$ cat config.mk
export PLATFORM = asap7
export DESIGN_NAME = pipe_hazard_ctrl
export DESIGN_NICKNAME = d
export VERILOG_FILES = /design/src/rtl/pipe_pkg.sv /design/src/rtl/pipe_fwd_match.sv /design/src/rtl/pipe_hazard_ctrl.sv
export SDC_FILE = /design/constraint.sdc
export NUM_CORES = 1
export LEC_CHECK = 0
export ABC_CLOCK_PERIOD_IN_PS = 720
export BUFFER_PORTS_ARGS = -buffer_cell BUFx2_ASAP7_75t_R
export CAP_MARGIN = 25
export CELL_PAD_IN_SITES_DETAIL_PLACEMENT = 0
export CELL_PAD_IN_SITES_GLOBAL_PLACEMENT = 1
export CORE_MARGIN = 0.5
export CORE_UTILIZATION = 47
export CORNER = TC
export DETAILED_ROUTE_END_ITERATION = 10
export PLACE_DENSITY = 0.91
export SLEW_MARGIN = 10
export SYNTH_ARGS = -nofsm -noshare
export SYNTH_HDL_FRONTEND = slang
export SYNTH_SLANG_ARGS = --single-unit
$ cat constraint.sdc
# times in ps, capacitances in fF
create_clock -name clk -period 720 [get_ports clk]
set_input_delay 36 -clock clk [delete_from_list [all_inputs] [get_ports clk]]
set_output_delay 36 -clock clk [all_outputs]
set_load 0.5 [all_outputs]
$ cat src/rtl/pipe_pkg.sv
// Shared types and helpers for the pipeline hazard/forwarding controller.
package pipe_pkg;

  // Scoreboard entries store destinations at a fixed width wide enough for any supported register file.
  localparam int WA_W       = 8;
  localparam int FWD_SRC_RF = 0;

  typedef struct packed {
    logic            v;
    logic            we;
    logic [WA_W-1:0] wa;
    logic            late;
  } pipe_entry_t;

  function automatic int sel_w(input int stages);
    return $clog2(stages + 1);
  endfunction

endpackage

$ cat src/rtl/pipe_fwd_match.sv
// Priority search of the scoreboard for one operand: youngest matching stage decides
// between a forwarding source and a hazard.
module pipe_fwd_match
  import pipe_pkg::*;
#(
  parameter int STAGES   = 3,
  parameter int LOAD_LAT = 2,
  parameter int FWD_EN   = 1,
  parameter int REG_AW   = 3,
  localparam int SEL_W   = sel_w(STAGES)
) (
  input  logic                     issue_valid,
  input  logic                     uses,
  input  logic [REG_AW-1:0]        ra,
  input  pipe_entry_t [STAGES-1:0] sb,
  output logic                     hazard,
  output logic [SEL_W-1:0]         sel
);

  logic [WA_W-1:0] ra_ext;
  logic            hit;
  logic            hit_late;
  int              hit_k;

  assign ra_ext = WA_W'(ra);

  always_comb begin
    hit      = 1'b0;
    hit_late = 1'b0;
    hit_k    = 0;
    // Walk oldest to youngest so the lowest matching stage overrides.
    for (int k = STAGES; k >= 1; k--) begin
      if (issue_valid && uses && sb[k-1].v && sb[k-1].we && (sb[k-1].wa == ra_ext)) begin
        hit      = 1'b1;
        hit_k    = k;
        hit_late = sb[k-1].late;
      end
    end

    hazard = 1'b0;
    sel    = SEL_W'(FWD_SRC_RF);
    if (hit) begin
      if (FWD_EN != 0) begin
        if (hit_late && (hit_k < LOAD_LAT)) hazard = 1'b1;
        else                                sel    = SEL_W'(hit_k);
      end else begin
        // Without forwarding only the writeback stage can supply the value (write-through).
        if (hit_k < STAGES) hazard = 1'b1;
        else                sel    = SEL_W'(hit_k);
      end
    end
  end

endmodule

$ cat src/rtl/pipe_hazard_ctrl.sv
// Hazard/forwarding controller: shift-register scoreboard of in-flight writes,
// stall/flush issue control and saturating performance counters.
module pipe_hazard_ctrl
  import pipe_pkg::*;
#(
  parameter int REG_AW   = 3,
  parameter int STAGES   = 3,
  parameter int LOAD_LAT = 2,
  parameter int FWD_EN   = 1,
  parameter int CNT_W    = 16,
  localparam int SEL_W   = sel_w(STAGES)
) (
  input  logic              clk,
  input  logic              rst,
  input  logic              issue_valid,
  input  logic              issue_uses_a,
  input  logic [REG_AW-1:0] issue_ra,
  input  logic              issue_uses_b,
  input  logic [REG_AW-1:0] issue_rb,
  input  logic              issue_we,
  input  logic [REG_AW-1:0] issue_wa,
  input  logic              issue_late,
  input  logic              flush,
  output logic              issue_accept,
  output logic              stall,
  output logic [SEL_W-1:0]  fwd_sel_a,
  output logic [SEL_W-1:0]  fwd_sel_b,
  output logic [STAGES-1:0] stage_valid,
  output logic [CNT_W-1:0]  stall_cnt,
  output logic [CNT_W-1:0]  flush_cnt
);

  if (STAGES < 2 || STAGES > 8 || LOAD_LAT < 1 || LOAD_LAT > STAGES || REG_AW > WA_W) begin : g_param_check
    $error("pipe_hazard_ctrl: illegal STAGES/LOAD_LAT/REG_AW combination");
  end

  pipe_entry_t [STAGES-1:0] sb_q, sb_d;
  logic [CNT_W-1:0]         stall_cnt_q, stall_cnt_d;
  logic [CNT_W-1:0]         flush_cnt_q, flush_cnt_d;
  logic                     hazard_a, hazard_b;

  pipe_fwd_match #(
    .STAGES(STAGES), .LOAD_LAT(LOAD_LAT), .FWD_EN(FWD_EN), .REG_AW(REG_AW)
  ) u_match_a (
    .issue_valid(issue_valid), .uses(issue_uses_a), .ra(issue_ra),
    .sb(sb_q), .hazard(hazard_a), .sel(fwd_sel_a)
  );

  pipe_fwd_match #(
    .STAGES(STAGES), .LOAD_LAT(LOAD_LAT), .FWD_EN(FWD_EN), .REG_AW(REG_AW)
  ) u_match_b (
    .issue_valid(issue_valid), .uses(issue_uses_b), .ra(issue_rb),
    .sb(sb_q), .hazard(hazard_b), .sel(fwd_sel_b)
  );

  // Flush has priority: a squashed instruction never counts as stalled.
  assign stall        = issue_valid & (hazard_a | hazard_b) & ~flush;
  assign issue_accept = issue_valid & ~stall & ~flush;

  always_comb begin
    sb_d[0] = '0;
    if (issue_accept) begin
      sb_d[0].v    = 1'b1;
      sb_d[0].we   = issue_we;
      sb_d[0].wa   = WA_W'(issue_wa);
      sb_d[0].late = issue_late;
    end
    for (int k = 1; k < STAGES; k++) sb_d[k] = sb_q[k-1];

    stall_cnt_d = stall_cnt_q;
    if (stall && !(&stall_cnt_q)) stall_cnt_d = stall_cnt_q + CNT_W'(1);
    flush_cnt_d = flush_cnt_q;
    if (flush && !(&flush_cnt_q)) flush_cnt_d = flush_cnt_q + CNT_W'(1);
  end

  always_ff @(posedge clk) begin
    if (rst) begin
      sb_q        <= '0;
      stall_cnt_q <= '0;
      flush_cnt_q <= '0;
    end else begin
      sb_q        <= sb_d;
      stall_cnt_q <= stall_cnt_d;
      flush_cnt_q <= flush_cnt_d;
    end
  end

  always_comb begin
    stage_valid = '0;
    for (int k = 0; k < STAGES; k++) stage_valid[k] = sb_q[k].v;
  end

  assign stall_cnt = stall_cnt_q;
  assign flush_cnt = flush_cnt_q;

endmodule

== Yosys cells after proc, flatten, opt, wreduce, memory -nomap -nowiden ==
Index checks and enable logic that the tools add are counted.
Word-level totals
  register bits: 65
  output and inout bits: 41
  input port bits: 17
Cells by class
  $lt $le $gt $ge: 2
  add/subtract/negate cells: 2
  reduce and logical (&&, ||, !) cells: 29
  bitwise gates (word level): 8
  multiplexer cells: 27
  equality and inequality tests: 6
Operator list (count)
  8-bit by 3-bit equality test with 1-bit output: 6
  16-bit by 1-bit adder with 16-bit output (second input constant): 2
  16-bit AND reduction: 2
  1-bit logical AND: 24
  2-bit 2-to-1 mux: 10
  1-bit 2-to-1 mux: 16
  11-bit 2-to-1 mux: 1
  1-bit bitwise AND: 4
  2-bit < comparator (second input constant): 2
  1-bit NOT: 3
  1-bit zero test: 2
  2-bit OR reduction: 1
  1-bit bitwise OR: 1

== Depth between registers and ports, before layout ==
Gate-level depths: netlist (run 1).
  depth in word-level cells: 19
  gate-level depth with buffers: 9
  depth with buffers taken out: 6

== Cells and area by module ==
Synthesis (run 1) repeated with hierarchy kept, for this count alone.
Unflattened totals
  cells, all modules: 310
  area, all modules: 38.695 µm²
Modules (own cells, without submodules)
  pipe_hazard_ctrl: times used 1, sequential area each 14.580 µm², cells an instance 248, area an instance 31.055 µm²
  pipe_fwd_match: times used 2, sequential area each 0.000 µm², cells an instance 31, area an instance 3.820 µm²

== Worst setup path before layout (run 1) ==
No wires, ideal clock.
  path kind: register to register
  start: reg sb_q (netlist bit sb_d[14])
  end: reg stall_cnt_q[3], in the netlist stall_cnt[3]
  slack: 420.6 ps
  path buffers: 2
  period minus slack after synthesis: 299.4 ps
  cell stages (with the launch flop): 9
  arrival time: 279.2 ps
  setup time: 20.2 ps
  path through: DFFHQNx1 -> XNOR2x1 -> OR5x1 -> AO21x1 -> BUFx6f -> INVx4 -> BUFx12f -> AO31x2 -> AND3x2
On the way
  longest elaborated chain between the ends: 11
  elaborated cells on any way between the ends: 22
  those cells by class: order compare: 2; eq/ne: 2; mux: 10; bitwise: 3; reduce/logical: 5
RTL lines
  start, declared: RTL line pipe_hazard_ctrl.sv:37  | pipe_entry_t [STAGES-1:0] sb_q, sb_d;
  start signal, assigned: RTL line pipe_hazard_ctrl.sv:78  | sb_q <= '0;
  start signal, assigned: RTL line pipe_hazard_ctrl.sv:82  | sb_q <= sb_d;
  8-bit by 3-bit equality test with 1-bit output: RTL line pipe_fwd_match.sv:33  | if (issue_valid && uses && sb[k-1].v && sb[k-1].we && (sb[k-1].wa == ra_ext)) begin
  1-bit logical AND: RTL line pipe_fwd_match.sv:33
  2-bit 2-to-1 mux: RTL line pipe_fwd_match.sv:33
  2-bit < comparator: RTL line pipe_fwd_match.sv:44  | if (hit_late && (hit_k < LOAD_LAT)) hazard = 1'b1;
  1-bit logical AND: RTL line pipe_fwd_match.sv:44
  1-bit 2-to-1 mux: RTL line pipe_fwd_match.sv:44
  1-bit 2-to-1 mux: RTL line pipe_fwd_match.sv:42  | if (hit) begin
  1-bit bitwise OR (*): RTL line pipe_hazard_ctrl.sv:57  | assign stall = issue_valid & (hazard_a | hazard_b) & ~flush;
  1-bit bitwise AND (*) (2 in series): RTL line pipe_hazard_ctrl.sv:57
  via stall: RTL line pipe_hazard_ctrl.sv:25  | output logic stall,
  1-bit logical AND (*): RTL line pipe_hazard_ctrl.sv:71  | if (stall && !(&stall_cnt_q)) stall_cnt_d = stall_cnt_q + CNT_W'(1);
  end signal, assigned: RTL line pipe_hazard_ctrl.sv:83  | stall_cnt_q <= stall_cnt_d;
  end, declared: RTL line pipe_hazard_ctrl.sv:38  | logic [CNT_W-1:0] stall_cnt_q, stall_cnt_d;
Mark *: on every way through the listed nets, which the timed path passes. The rest lies on a longest branch.
A chain may end at the register's enable or synchronous reset.

== Final worst setup path (run 1) ==
  start: reg sb_q (netlist bit sb_d[14])
  end: out stall
On the way
  longest elaborated chain between the ends: 10
  elaborated cells on any way between the ends: 21
  those cells by class: order compare: 2; eq/ne: 2; mux: 10; bitwise: 3; reduce/logical: 4
RTL lines (RTL line)
  8-bit by 3-bit equality test with 1-bit output: pipe_fwd_match.sv:33
  1-bit logical AND: pipe_fwd_match.sv:33
  2-bit 2-to-1 mux: pipe_fwd_match.sv:33
  2-bit < comparator: pipe_fwd_match.sv:44
  1-bit logical AND: pipe_fwd_match.sv:44
  1-bit 2-to-1 mux: pipe_fwd_match.sv:44
  1-bit 2-to-1 mux: pipe_fwd_match.sv:42
  1-bit bitwise OR (*): pipe_hazard_ctrl.sv:57
  1-bit bitwise AND (*) (2 in series): pipe_hazard_ctrl.sv:57
  end, declared: pipe_hazard_ctrl.sv:25
Mark *: on every way between the ends. The rest lies on a longest branch, timed or not.

==> flow_metrics.env, run 1 <==
export IMPL_drc=0
export IMPL_detailed_place_hpwl_um=483
export IMPL_post_route_cells_drive_above_1_share_pct=36.1
export IMPL_start_util_pct=48.7
export IMPL_clock_sinks=48
export IMPL_criticalPathCategory="reg -> out"
export IMPL_dr_pass1_iters=2
export IMPL_startpoint_type="flip-flop"
export IMPL_clock_latency_ps=58
export IMPL_relSlewSlack_pct=45.9
export IMPL_clkTransAtPathRegs_ps=46
export IMPL_worst_clock_skew_ps=6.05
export IMPL_die_area_um2=97.6
export IMPL_grtUsagem3_pct=16.7
export IMPL_ant_nets=0
export IMPL_cp_max_fo=17
export IMPL_track_usage_pct=8.09
export IMPL_core_um2=76.0
export IMPL_worst_slack_ps=335
export IMPL_drtIter0Drc=36
export IMPL_drt_total_wl_um=622
export IMPL_yosys_cell_types_count=29
export IMPL_status="finished clean"
export IMPL_clock_path_buffers=2
export IMPL_crit_required_ps=684
export IMPL_syn_cell_area_um2=37.0
export IMPL_utilization_pct=56.7
export IMPL_grt_max_degree=26
export IMPL_area_growth_pct=16.4
export IMPL_hold_slack_ps=4.10
export IMPL_drv_cap=0
export IMPL_grt_pass1_vias=2549
export IMPL_vias_per_cell=6.37
export IMPL_synth_seq_cells=48
export IMPL_min_path_type="in -> reg"
export IMPL_post_place_ws_ps=386
export IMPL_vdd_drop_max_mv=0.962
export IMPL_nNetsFinal=362
export IMPL_worstMarginPinSlew_ps=173
export IMPL_fin_tns_setup_ps=0
export IMPL_ys_seq_area_share_pct=37.8
export IMPL_max_freq_mhz=2600
export IMPL_cp_arrival_ps=349
export IMPL_die_width_um=9.88
export IMPL_period_share_pct=53.4
export IMPL_setup_violations=0
export IMPL_fillers=430
export IMPL_hold_viol=0
export IMPL_cellLeakagePower_nw=39.0
export IMPL_ys_warnings_count=1
export IMPL_period_minus_slack_ps=385
export IMPL_cts_buffers=5
export IMPL_syn_nets=307
export IMPL_dr_total_vias=2611
export IMPL_io_buffers=57
export IMPL_rsz0062_at_grt="no"
export IMPL_antenna_diode_count=0
export IMPL_crit_path_end_kind="primary output"
export IMPL_use_m4_pct=2.61
export IMPL_finalPower_uw=144
export IMPL_grt_pass1_wl_um=1050
export IMPL_slew_viol_final=0
export IMPL_syn_avg_cell_area_um2=0.128
export IMPL_pin_count=58
export IMPL_overflow=0
export IMPL_grt_busiest_layer="M2"
export IMPL_drt_wirelength_per_cell_um=1.52
export IMPL_cts_tree="done"
export IMPL_gp_congestion=0.509
export IMPL_cts_max_level=2
export IMPL_die_y_um=9.88
export IMPL_syn_inst=290
export IMPL_m2_usage_pct=17.3
export IMPL_p_per_area_mw_per_mm2=3340
export IMPL_rows=32
export IMPL_cts_root_buf="BUFx2"
layout make-up:
type / count / area, um2 / area share, %
multi-input combinational: 182 / 19.6 / 45.5
tap: 64 / 1.87 / 4.33
timing repair buffer: 62 / 4.52 / 10.5
inverter: 46 / 2.06 / 4.77
clock buffer: 7 / 1.01 / 2.33
sequential: 48 / 14.0 / 32.4
clock inverter: 1 / 0.0729 / 0.169
critical path: stages, from the launching register on:
cell	delay, ps
DFFHQNx1	77
XNOR2x1	28
OR5x1	60
AO21x1	55
INVx4	38
BUFx2	28
worst paths after layout:
| kind | startpoint | to | slack (ps) | depth (start not counted) |
|---|---|---|---|---|
| hold reg to reg | sb_d[20] | sb_d[31] | 53 | 1 |
| setup reg to reg | sb_d[14] | stall_cnt[2] | 382 | 6 |
| hold / removal | flush | flush_cnt[0] | 4 | 3 |
| setup / recovery | sb_d[14] | stall | 335 | 5 |
layout by cell type, fill, tap and decap left out:
master / netlist / final
AND2x2: 10 / 10
AND3x1: 16 / 16
AND3x2: 3 / 3
AND4x1: 5 / 5
AND5x1: 5 / 5
AO21x1: 23 / 23
AO31x2: 4 / 4
AOI21x1: 7 / 7
BUFx10: 0 / 1
BUFx2: 10 / 67
BUFx24: 0 / 1
DFFHQNx1: 48 / 48
INVx1: 45 / 45
INVx3: 0 / 1
INVx4: 1 / 1
NAND2x1: 10 / 10
NOR2x1: 22 / 22
NOR3x1: 4 / 4
OA211x2: 9 / 9
OA21x2: 3 / 3
OAI21x1: 5 / 5
OR2x2: 10 / 10
OR3x1: 13 / 13
OR3x2: 1 / 1
OR4x1: 4 / 4
OR5x1: 7 / 7
XNOR2x1: 7 / 7
XNOR2x2: 2 / 2
XOR2x2: 12 / 12
state kept, by name, summed over array words and instances, names as in the netlist:
signal and count:
flush_cnt 16, sb_d 9, sb_q 4, stall_cnt 16, stage_valid 3
per-stage QoR:
stage	instances	instance area, um2
after floorplan	290	37.0
after global placement	397	41.7
after detailed placement	397	41.7
after CTS	410	43.1
after global routing	410	43.1
final	410	43.1
per-layer routing:
metal / vias to the layer above / wire [um]
M4: 35 / 46
M7: - / 0
M3: 138 / 314
M2: 1373 / 238
M5: 0 / 23
M6: 0 / 0
M1: 1065 / -
repair_timing:
action / in CTS / in global routing
setup buffers: 0 / 0
endpoints found under the hold margin: 5 / 0
gates resized for setup: 0 / 0
hold buffers: 5 / 0
synth_stat cells:
library cell | count | area, um2
NOR3x1 | 4 | 0.642
INVx4 | 1 | 0.0875
AND2x2 | 10 | 0.875
BUFx6f | 2 | 0.292
AND3x1 | 16 | 1.40
AND3x2 | 3 | 0.306
AND4x1 | 5 | 0.510
OR5x1 | 7 | 0.816
AO31x2 | 4 | 0.933
AND5x1 | 5 | 0.583
OR3x2 | 1 | 0.102
XNOR2x2 | 2 | 0.321
DFFHQNx1 | 48 | 14.0
OR2x2 | 10 | 0.875
OR4x1 | 4 | 0.408
BUFx12f | 1 | 0.262
NAND2x1 | 10 | 0.875
BUFx3 | 1 | 0.0875
XNOR2x1 | 7 | 1.22
OA211x2 | 9 | 1.05
OAI21x1 | 5 | 0.583
INVx1 | 45 | 1.97
AO21x1 | 23 | 2.01
NOR2x1 | 22 | 1.92
XOR2x2 | 12 | 1.92
OA21x2 | 3 | 0.306
BUFx2 | 10 | 0.729
OR3x1 | 13 | 1.14
AOI21x1 | 7 | 0.816
cells by family after synthesis:
| family | after synthesis | share of synthesized area (%) |
|---|---|---|
| simple gates | 110 | 28.2 |
| flops | 48 | 37.8 |
| compound gates | 51 | 15.4 |
| xor+xnor | 21 | 9.37 |
| buf+inv | 60 | 9.25 |
report_power, final:
part / total (mW) / switching (mW) / internal [mW]
clock network: 0.0536 / 0.0264 / 0.0272
registers: 0.0800 / 0.000890 / 0.0791
logic: 0.0105 / 0.00509 / 0.00539
Note: power is estimated with default switching activity, not from simulation.
==> run 2: changes to the inputs <==
- ABC_CLOCK_PERIOD_IN_PS: 720 -> 350
- CORE_UTILIZATION: 47 -> 39
- PLACE_DENSITY: 0.91 -> 0.81
- clock period: 720 -> 350 ps (I/O delays scaled with it)
==> flow_metrics.env, run 2 (synthesized netlist as in run 1, its figures left out) <==
export IMPL_status="finished clean"
export IMPL_grt_pass1_vias=2525
export IMPL_cp_slowest_cell="DFFHQNx1"
export IMPL_slew_viol_final=0
export IMPL_drt_wirelength_per_cell_um=1.52
export IMPL_period_minus_slack_ps=330
export IMPL_dp_cells=407
export IMPL_area_growth_pct=17.9
export IMPL_worst_clock_skew_ps=6.54
export IMPL_dr_pass1_iters=4
export IMPL_path_delay_family="flip-flops"
export IMPL_vias_per_cell=6.11
export IMPL_grt_max_degree=23
export IMPL_layout_commonest_cell="BUFx2"
export IMPL_crit_chain="XNOR2x1 -> OR5x1 -> AO21x1 -> INVx4 -> BUFx2"
export IMPL_finalPower_uw=257
export IMPL_cellLeakagePower_nw=39.2
export IMPL_grt_pass1_wl_um=1060
export IMPL_detailed_place_hpwl_um=502
export IMPL_rr_worst_depth=6
export IMPL_r2r_end="stall_cnt[5]"
export IMPL_drt_total_wl_um=650
export IMPL_cts_setup_buffers=0
export IMPL_min_path_type="in -> reg"
export IMPL_clock_path_buffers=2
export IMPL_criticalPathCategory="reg -> out"
export IMPL_fillers=516
export IMPL_r2r_slack_ps=44
export IMPL_finalNonFillerCells=427
export IMPL_hold_slack_ps=4.87
export IMPL_startpoint_type="flip-flop"
export IMPL_die_area_um2=115
export IMPL_hold_viol=0
export IMPL_crit_end="stall"
export IMPL_crit_path_end_kind="primary output"
export IMPL_drv_cap=0
export IMPL_cts_max_level=2
export IMPL_gp_congestion=0.495
export IMPL_max_stage_delay_ps=76
export IMPL_clock_latency_ps=57
export IMPL_vdd_drop_max_mv=1.74
export IMPL_cts_buffers=5
export IMPL_core_um2=91.3
export IMPL_crit_required_ps=333
export IMPL_crit_start="sb_d[14]"
export IMPL_fin_tns_setup_ps=0
export IMPL_die_width_um=10.7
export IMPL_cp_arrival_ps=312
export IMPL_io_buffers=57
export IMPL_drc=0
export IMPL_track_usage_pct=7.17
export IMPL_cp_max_fo=17
export IMPL_max_freq_mhz=3030
export IMPL_relSlewSlack_pct=70.3
export IMPL_pin_count=58
export IMPL_die_y_um=10.7
export IMPL_crit_cells=5
export IMPL_r2r_start="sb_d[14]"
export IMPL_worstMarginPinSlew_ps=94.9
export IMPL_clkTransAtPathRegs_ps=44
export IMPL_cts_tree="done"
export IMPL_ant_nets=0
export IMPL_rows=35
export IMPL_setup_violations=0
export IMPL_period_share_pct=94.2
export IMPL_path_buf_inv=2
export IMPL_post_route_cells_drive_above_1_share_pct=38.1
export IMPL_drtIter0Drc=33
export IMPL_p_per_area_mw_per_mm2=5890
export IMPL_antenna_diode_count=0
export IMPL_dr_total_vias=2607
export IMPL_overflow=0
export IMPL_layout_common_cells="BUFx2, DFFHQNx1, INVx1"
export IMPL_rsz0062_at_grt="no"
export IMPL_cts_root_buf="BUFx2"
export IMPL_start_util_pct=40.6
export IMPL_nNetsFinal=374
export IMPL_clock_sinks=48
[run 2: cell types whose count changed in the layout (fill, tap and decap cells not counted)]
| cell | previous run | this run |
|---|---|---|
| BUFx2 | 67 | 75 |
| BUFx3 | 0 | 4 |
| BUFx10 | 1 | 0 |
| BUFx24 | 1 | 0 |
| INVx3 | 1 | 2 |
[run 2: final cells by class]
class / instances / area (um2) / area share [%]
multi-input cells: 182 / 19.6 / 44.9
flip-flops and latches: 48 / 14.0 / 32.0
repair buffers: 74 / 5.45 / 12.5
inverters: 46 / 2.06 / 4.71
well taps: 70 / 2.04 / 4.67
clock buffers: 5 / 0.365 / 0.834
clock inverters: 2 / 0.146 / 0.334
[run 2: worst min-delay path by stage]
stage	from	endpoint	slack [ps]	cells after the start
floorplan	issue_late	sb_d[11]	25	1
global placement	issue_wa[0]	sb_d[12]	41	2
detailed placement	issue_we	sb_d[20]	41	2
CTS	flush	flush_cnt[0]	0.5	4
global route	issue_wa[0]	sb_d[12]	0.2	4
finish	rst	stall_cnt[12]	5	3
[run 2: per-stage QoR]
stage                     worst slack, ps  util (%)  cell area [um2]
after floorplan                      50.6         -             37.0
after global placement               52.9      46.2             42.2
after detailed placement             48.9      46.2             42.2
after CTS                            18.6      47.7             43.6
after global routing                 4.12      47.8             43.7
final                                20.2      47.8             43.7
[run 2: worst register-to-register path: stages, from the launching register on]
cell	delay [ps]
DFFHQNx1	76
XNOR2x1	28
OR5x1	59
AO21x1	39
INVx4	26
AND5x1	47
AO21x1	18
[run 2: per-layer routing]
layer  vias to the layer above  wire, um  GRT usage, %
M7                           -         0             0
M6                           0         0             0
M5                           0        22          2.19
M4                          39        48          1.80
M3                         128       316          15.0
M2                        1355       263          15.8
M1                        1085         -             -
[run 2: timing repair]
action | CTS | global route
hold buffers | 12 | 1
resized for setup | 0 | 0
endpoints found under the hold margin | 7 | 1
[run 2: power breakdown]
part / internal (mW) / switching (mW)
combinational: 0.0126 / 0.0109
sequential: 0.163 / 0.00186
clock: 0.0172 / 0.0519
